<file path="config.mk">
export PLATFORM = ihp-sg13g2
export DESIGN_NAME = ddc_hop_scheduler
export DESIGN_NICKNAME = d
export VERILOG_FILES = /design/src/rtl/ddc_hop_pkg.sv /design/src/rtl/hop_table_ram.sv /design/src/rtl/ddc_hop_scheduler.sv
export SDC_FILE = /design/constraint.sdc
export NUM_CORES = 1
export LEC_CHECK = 0
export BUFFER_PORTS_ARGS = -buffer_cell sg13g2_buf_2
export CAP_MARGIN = 20
export CORE_AREA = 20 20 320 323
export CTS_CLUSTER_SIZE = 4
export DETAILED_ROUTE_END_ITERATION = 12
export DIE_AREA = 0 0 340 343
export PLACE_DENSITY_LB_ADDON = 0.12
export SKIP_LAST_GASP = 1
export SLEW_MARGIN = 20
export SYNTH_ARGS = -nofsm -noshare
export SYNTH_HDL_FRONTEND = slang
export SYNTH_SLANG_ARGS = --single-unit
</file>
<file path="constraint.sdc">
create_clock -name clock -period 3.6 [get_ports clock]
set_input_delay 1.08 -clock clock [delete_from_list [all_inputs] [get_ports clock]]
set_output_delay 1.08 -clock clock [all_outputs]
set_load 0.02 [all_outputs]
</file>
<file path="src/rtl/ddc_hop_pkg.sv">
//==============================================================================
// Module      : ddc_hop_pkg
// Description : Shared types and constants for the DDC frequency-hop
//               scheduler: FSM state encoding, LFSR seed/taps and default
//               widths, plus the modulo helper used by the pseudo-random
//               hop order (DDC_HOP_PRBS_ORDER_EN).
// Revision    : 1.0 - initial release
//==============================================================================
`default_nettype none

package ddc_hop_pkg;

    // Default widths of the scheduler
    localparam int c_default_table_depth = 16;
    localparam int c_default_phase_w     = 16;
    localparam int c_default_dwell_w     = 32;
    localparam int c_default_guard_w     = 16;

    // Scheduler state encoding
    typedef enum logic [2:0] {
        S_IDLE  = 3'd0,
        S_LOAD  = 3'd1,
        S_APPLY = 3'd2,
        S_GUARD = 3'd3,
        S_DWELL = 3'd4
    } hop_state_t;

    // 7-bit Fibonacci LFSR, polynomial x^7 + x^6 + 1
    localparam logic [6:0] c_lfsr_seed = 7'h01;
    localparam logic [6:0] c_lfsr_taps = 7'h60;

    // Remainder of a 7-bit value by a non-zero modulus using seven
    // conditional subtractions of modulus*2^k (restoring division).
    function automatic logic [31:0] mod_by_subtract(
        input logic [31:0] value,
        input logic [31:0] modulus
    );
        logic [31:0] rem;
        rem = value;
        for (int k = 6; k >= 0; k--) begin
            if (rem >= (modulus << k)) begin
                rem = rem - (modulus << k);
            end
        end
        return rem;
    endfunction

endpackage

`default_nettype wire

</file>
<file path="src/rtl/hop_table_ram.sv">
//==============================================================================
// Module      : hop_table_ram
// Description : Simple dual-port RAM holding the hop phase increments.
//               Write port driven by configuration, one-cycle synchronous
//               read. A same-address read and write returns the old word.
// Revision    : 1.0 - initial release
//==============================================================================
`default_nettype none

module hop_table_ram #(
    parameter int DEPTH = 16,
    parameter int WIDTH = 16
) (
    input  logic                     i_clock,
    input  logic                     i_wr_en,
    input  logic [$clog2(DEPTH)-1:0] i_wr_addr,
    input  logic [WIDTH-1:0]         i_wr_data,
    input  logic [$clog2(DEPTH)-1:0] i_rd_addr,
    output logic [WIDTH-1:0]         o_rd_data
);

    logic [WIDTH-1:0] r_mem [DEPTH];
    logic [WIDTH-1:0] r_rd_data;

    // Storage write and registered read; contents are not cleared by reset
    always_ff @(posedge i_clock) begin
        if (i_wr_en) begin
            r_mem[i_wr_addr] <= i_wr_data;
        end
        r_rd_data <= r_mem[i_rd_addr];
    end

    assign o_rd_data = r_rd_data;

endmodule

`default_nettype wire

</file>
<file path="src/rtl/ddc_hop_scheduler.sv">
//==============================================================================
// Module      : ddc_hop_scheduler
// Description : Frequency-hop controller for the DDC/DUC mixers. Steps
//               through a programmable table of DDS phase increments with a
//               fixed dwell, muting the output for a guard window after
//               every retune.
//               Optional macro DDC_HOP_PRBS_ORDER_EN selects a pseudo-random
//               hop order (7-bit LFSR) instead of sequential order.
// Revision    : 1.0 - initial release
//==============================================================================
`default_nettype none

module ddc_hop_scheduler
    import ddc_hop_pkg::*;
#(
    parameter int TABLE_DEPTH = c_default_table_depth,
    parameter int PHASE_W     = c_default_phase_w,
    parameter int DWELL_W     = c_default_dwell_w,
    parameter int GUARD_W     = c_default_guard_w
) (
    input  logic                           clock,
    input  logic                           resetn,
    input  logic                           cfg_we,
    input  logic [$clog2(TABLE_DEPTH)-1:0] cfg_addr,
    input  logic [PHASE_W-1:0]             cfg_data,
    input  logic [$clog2(TABLE_DEPTH):0]   hop_len,
    input  logic [DWELL_W-1:0]             dwell_cycles,
    input  logic [GUARD_W-1:0]             guard_cycles,
    input  logic                           start,
    input  logic                           stop,
    output logic [PHASE_W-1:0]             ddc_phase_inc,
    output logic                           phase_inc_valid,
    output logic                           mute,
    output logic                           busy,
    output logic [$clog2(TABLE_DEPTH)-1:0] hop_index,
    output logic [31:0]                    hop_count
);

    localparam int c_AW = $clog2(TABLE_DEPTH);
    localparam int c_LW = c_AW + 1;

    hop_state_t          r_state;
    logic [c_AW-1:0]     r_idx;
    logic [c_LW-1:0]     r_hop_len;
    logic [DWELL_W-1:0]  r_dwell_m1;
    logic [GUARD_W-1:0]  r_guard_m1;
    logic                r_guard_zero;
    logic [DWELL_W-1:0]  r_dwell_cnt;
    logic [GUARD_W-1:0]  r_guard_cnt;
    logic [PHASE_W-1:0]  r_phase;
    logic                r_valid;
    logic                r_mute;
    logic                r_busy;
    logic [c_AW-1:0]     r_hop_index;
    logic [31:0]         r_hop_count;

    logic [PHASE_W-1:0]  w_rd_data;
    logic [c_LW-1:0]     w_hop_len_clamped;
    logic                w_last_idx;
    logic [c_AW-1:0]     w_next_idx;
    logic                w_start_go;
    logic                w_hop_done;

    hop_table_ram #(
        .DEPTH (TABLE_DEPTH),
        .WIDTH (PHASE_W)
    ) u_table (
        .i_clock   (clock),
        .i_wr_en   (cfg_we),
        .i_wr_addr (cfg_addr),
        .i_wr_data (cfg_data),
        .i_rd_addr (r_idx),
        .o_rd_data (w_rd_data)
    );

    assign w_start_go = (r_state == S_IDLE) && start && !stop;
    assign w_hop_done = (r_state == S_DWELL) && (r_dwell_cnt == '0) && !stop;
    assign w_last_idx = ({1'b0, r_idx} == (r_hop_len - c_LW'(1)));

    // Clamp the requested table length into 1..TABLE_DEPTH
    always_comb begin
        w_hop_len_clamped = hop_len;
        if (hop_len == '0) begin
            w_hop_len_clamped = c_LW'(1);
        end else if (hop_len > c_LW'(TABLE_DEPTH)) begin
            w_hop_len_clamped = c_LW'(TABLE_DEPTH);
        end
    end

`ifdef DDC_HOP_PRBS_ORDER_EN
    logic [6:0]  r_lfsr;
    logic [6:0]  w_lfsr_next;
    logic [31:0] w_rem;

    assign w_lfsr_next = {r_lfsr[5:0], ^(r_lfsr & c_lfsr_taps)};

    // Next entry = advanced LFSR mod hop length, never the current entry
    always_comb begin
        w_rem = mod_by_subtract(32'(w_lfsr_next), 32'(r_hop_len));
        if (w_rem == 32'(r_idx)) begin
            w_rem = w_last_idx ? 32'd0 : 32'(r_idx) + 32'd1;
        end
        w_next_idx = c_AW'(w_rem);
    end

    // LFSR reseeded at start and advanced once per completed hop
    always_ff @(posedge clock) begin
        if (!resetn) begin
            r_lfsr <= c_lfsr_seed;
        end else if (w_start_go) begin
            r_lfsr <= c_lfsr_seed;
        end else if (w_hop_done) begin
            r_lfsr <= w_lfsr_next;
        end
    end
`else
    assign w_next_idx = w_last_idx ? '0 : r_idx + c_AW'(1);
`endif

    // Hop FSM with counters and registered outputs
    always_ff @(posedge clock) begin
        if (!resetn) begin
            r_state      <= S_IDLE;
            r_idx        <= '0;
            r_hop_len    <= c_LW'(1);
            r_dwell_m1   <= '0;
            r_guard_m1   <= '0;
            r_guard_zero <= 1'b1;
            r_dwell_cnt  <= '0;
            r_guard_cnt  <= '0;
            r_phase      <= '0;
            r_valid      <= 1'b0;
            r_mute       <= 1'b1;
            r_busy       <= 1'b0;
            r_hop_index  <= '0;
            r_hop_count  <= '0;
        end else begin
            r_valid <= 1'b0;
            if ((r_state != S_IDLE) && stop) begin
                // Abort: outputs hold, no retune is committed
                r_state <= S_IDLE;
                r_mute  <= 1'b1;
                r_busy  <= 1'b0;
            end else begin
                case (r_state)
                    S_IDLE: begin
                        if (w_start_go) begin
                            r_hop_len    <= w_hop_len_clamped;
                            r_dwell_m1   <= (dwell_cycles == '0) ? '0
                                            : dwell_cycles - DWELL_W'(1);
                            r_guard_m1   <= guard_cycles - GUARD_W'(1);
                            r_guard_zero <= (guard_cycles == '0);
                            r_idx        <= '0;
                            r_hop_count  <= '0;
                            r_busy       <= 1'b1;
                            r_state      <= S_LOAD;
                        end
                    end
                    S_LOAD: begin
                        r_state <= S_APPLY;
                    end
                    S_APPLY: begin
                        r_phase     <= w_rd_data;
                        r_hop_index <= r_idx;
                        r_valid     <= 1'b1;
                        if (r_guard_zero) begin
                            r_dwell_cnt <= r_dwell_m1;
                            r_mute      <= 1'b0;
                            r_state     <= S_DWELL;
                        end else begin
                            r_guard_cnt <= r_guard_m1;
                            r_state     <= S_GUARD;
                        end
                    end
                    S_GUARD: begin
                        if (r_guard_cnt == '0) begin
                            r_dwell_cnt <= r_dwell_m1;
                            r_mute      <= 1'b0;
                            r_state     <= S_DWELL;
                        end else begin
                            r_guard_cnt <= r_guard_cnt - GUARD_W'(1);
                        end
                    end
                    S_DWELL: begin
                        if (r_dwell_cnt == '0) begin
                            r_hop_count <= r_hop_count + 32'd1;
                            r_idx       <= w_next_idx;
                            r_mute      <= 1'b1;
                            r_state     <= S_LOAD;
                        end else begin
                            r_dwell_cnt <= r_dwell_cnt - DWELL_W'(1);
                        end
                    end
                    default: begin
                        r_state <= S_IDLE;
                        r_mute  <= 1'b1;
                        r_busy  <= 1'b0;
                    end
                endcase
            end
        end
    end

    assign ddc_phase_inc   = r_phase;
    assign phase_inc_valid = r_valid;
    assign mute            = r_mute;
    assign busy            = r_busy;
    assign hop_index       = r_hop_index;
    assign hop_count       = r_hop_count;

endmodule

`default_nettype wire

</file>
==> impl_metrics.json <==
{
  "outcome": "finished with violations",
  "violations": "max-fanout violations",
  "place.port_buffers": 132,
  "first_global_vias": 15800,
  "fin_worst_skew_ns": 0.0176,
  "cap_viol_max_count": 0,
  "cts_inserted_buffers": 126,
  "synth_top_flop_cell": "dfrbpq_1",
  "r2r_setup_slack_ns": 1.19,
  "holdCritStartpoint": "r_dwell_m1[3]$_SDFFE_PN0P_",
  "drcViolationCount": 0,
  "gp_congestion": 0.482,
  "cp_slowest_cell": "and3_1",
  "worstPathArrival_ns": 2.75,
  "synth_seq_area_share_pct": 53.4,
  "period_needed_ns": 2.51,
  "grt_max_degree": 17,
  "wire_per_inst_microns": 30.0,
  "postRouteAntennaNets": 0,
  "r2r-end": "r_dwell_cnt[11]$_SDFFE_PN0P_",
  "diodes": 0,
  "drt_first_pass_iters": 4,
  "avgSynthCellArea_sq_um": 21.0,
  "overflow": 0,
  "min_to": "r_dwell_m1[3]$_SDFFE_PN0P_",
  "synth_cell_type_count": 39,
  "routed-wl-metal4_mm": 1.62,
  "worstMarginPinSlew_ns": 0.637,
  "dieArea_sq_mm": 0.117,
  "drv_fanout": 1,
  "grtUsagemetal4_pct": 0.0291,
  "worst_hold_path_type": "flop to flop",
  "fin_nets": 2623,
  "taps": 0,
  "startpoint_type": "input pin",
  "end_kind": "flop",
  "fillers": 4618,
  "fin_tns_setup_ns": 0,
  "first_iter_violations": 608,
  "final_hold_viol_count": 0,
  "start_util_pct": 44.7,
  "clk_latency_ns": 0.35,
  "ys_warn_count": 1,
  "hold_depth": 2,
  "htree_num_levels": 4,
  "static-leakage-power_uw": 2.87,
  "grt_use_total_pct": 8.50,
  "wl_mm": 76.3,
  "cp.required_ns": 3.83,
  "clock.fmax_ghz": 0.398,
  "final_layout_size_suffix_gt1_share_pct": 11.3,
  "vias": 15200,
  "regArea_sq_mm": 0.0214,
  "netlist_area_sq_mm": 0.0400,
  "cts_buffer_depth": 3,
  "clock_sinks": 436,
  "synthCells": 1901,
  "busiest_layer": "Metal2",
  "rsz0062_at_grt": "false",
  "coreArea_sq_mm": 0.0894,
  "ys_ff_latch": 436,
  "wl_metal2_mm": 42.6,
  "slew_violations": 0,
  "holdWs_ns": 0.287,
  "post-cts-setup-buffer-count": 0,
  "cts_tree": "built",
  "setup_violations": 0,
  "grt_pass1_wl_mm": 116,
  "grtUsagemetal3_pct": 13.0,
  "rows": 79,
  "vias_per_cell": 5.95,
  "path_class": "input pin to flop",
  "clkTransAtPathRegs_ns": 0.02,
  "metal2_usage_pct": 22.0,
  "crit_fanout": 8,
  "p_per_area_mw_per_mm2": 319,
  "ctsHoldBuffers": 0,
  "hpwl_mm": 57.4,
  "grt_antenna_before_repair": 1,
  "multi_input_area_sq_mm": 0.0163,
  "cp_common_cell": "a21o_1",
  "path_cells": "buf_2 > or4_1 > nor3_1 > and3_1 > a21o_1 > buf_1 > a21oi_1 > a21o_1",
  "r2r-start": "r_dwell_cnt[1]$_SDFFE_PN0P_",
  "die_w_microns": 340,
  "slew_headroom_pct": 74.6,
  "r2r_cells": 8,
  "irDropWorstVdd_v": 0.00947,
  "synthToLayoutAreaGrowth_pct": 23.5,
  "worst_path_largest_cell_delay_ns": 0.34,
  "die_h_microns": 343,
  "ios": 133,
  "ctsResizeCount": 0,
  "clockRootBuffer": "buf_16",
  "finalCritPeriodShare_pct": 69.9,
  "wl_metal3_mm": 32.1
}
-- registers in the layout, summed over array words and instances, names as in the netlist --
register	flops
u_table.r_mem	256
ddc_phase_inc	16
u_table.o_rd_data	16
r_dwell_cnt	32
r_guard_m1	16
mute	1
phase_inc_valid	1
r_hop_len	5
r_guard_cnt	16
r_guard_zero	1
r_dwell_m1	32
r_state	3
hop_index	4
hop_count	32
busy	1
r_idx	4
-- routing by layer --
layer   up-vias  share of wire, %
Metal5        -                 0
Metal4        0               2.1
Metal3      257                42
Metal2     6897                56
Metal1     8003                 -
-- how the worst max path moves through the flow --
stage | from | endpoint | slack, ns
after floorplan | dwell_cycles[0] | r_dwell_m1[15]$_SDFFE_PN0P_ | 1.21
after global placement | dwell_cycles[0] | r_dwell_m1[27]$_SDFFE_PN0P_ | 0.75
after detailed placement | dwell_cycles[0] | r_dwell_m1[27]$_SDFFE_PN0P_ | 0.69
after CTS | dwell_cycles[0] | r_dwell_m1[14]$_SDFFE_PN0P_ | 1.10
after global routing | r_dwell_cnt[1]$_SDFFE_PN0P_ | r_dwell_cnt[11]$_SDFFE_PN0P_ | 0.91
final | dwell_cycles[0] | r_dwell_m1[27]$_SDFFE_PN0P_ | 1.09
-- power by group --
| group | total [uW] | switching, uW | internal [uW] |
|---|---|---|---|
| Clock | 7090 | 1910 | 5170 |
| Sequential | 7760 | 245 | 7510 |
| Combinational | 936 | 374 | 562 |
| Total | 15800 | 2530 | 13200 |
-- cells by family (layout without fill, tap and decap cells) --
group,count (synthesis),count (layout),synth area share [%]
AO/OA/AOI/OAI,302,302,7.32
XOR/XNOR,46,46,1.67
buffers and inverters,267,477,5.83
flip-flops,436,436,53.4
multiplexers,371,371,20.8
other,1,436,0.0181
AND/OR/NAND/NOR,478,478,10.9
-- layout make-up --
type                       instances  area share (%)
clock buffer                     129            11.8
tie                              436            6.40
inverter                          31           0.345
sequential                       436            43.2
multi-input combinational       1197            33.0
timing repair buffer             317            5.19
-- per-stage QoR --
stage | area, sq um | total power (uW) | setup slack, ns | std cells | utilization, %
after global routing | 49400 | 16200 | 0.907 | 2546 | 55.2
after global placement | 43600 | 8700 | 0.748 | 2417 | 48.7
after detailed placement | 43600 | 8730 | 0.689 | 2417 | 48.7
after floorplan | 43200 | 8460 | 1.21 | 2336 | -
final | 49400 | 15800 | 1.09 | 2546 | 55.2
after CTS | 49400 | 15900 | 1.10 | 2546 | 55.2
-- cell usage in the layout (no fill, tap or decap), drive strengths merged, types with 22 or more instances in the layout --
cell    instances
mux2          291
a21o           23
buf           446
tiehi         436
a21oi          97
dfrbpq        436
nor3           57
nor4           22
nand3          30
o21ai         147
nor2          101
and2           43
inv            31
nand2          98
nand2b         27
a22oi          30
mux4           80
xor2           24
xnor2          22
-- worst max-delay path, delay by kind of cell --
| family | cells | cell delay, ns |
|---|---|---|
| compound gates | 3 | 0.48 |
| simple gates | 3 | 0.84 |
| buf+inv | 2 | 0.33 |
-- cell usage after synthesis, drive strengths merged, types with 5 or more instances --
master  instances  area (sq um)
and4           10           145
o21ai         147          1330
xnor2          22           319
nor3           57           561
buf           236          2160
and2           43           390
xor2           24           348
a21o           23           294
nand2b         27           245
nand2          98           722
nand3b          9           114
and3            7          88.9
nand4          18           196
nand3          30           272
a21oi          97           902
nor4           22           283
a22oi          30           325
nor2          101           737
dfrbpq        436         21400
mux4           80          3050
a221oi          5          72.6
or2             9          81.6
or3            17           216
inv            31           171
or4             9           131
mux2          291          5280
nor2b          21           191
Power figures use the tool's default switching activity.
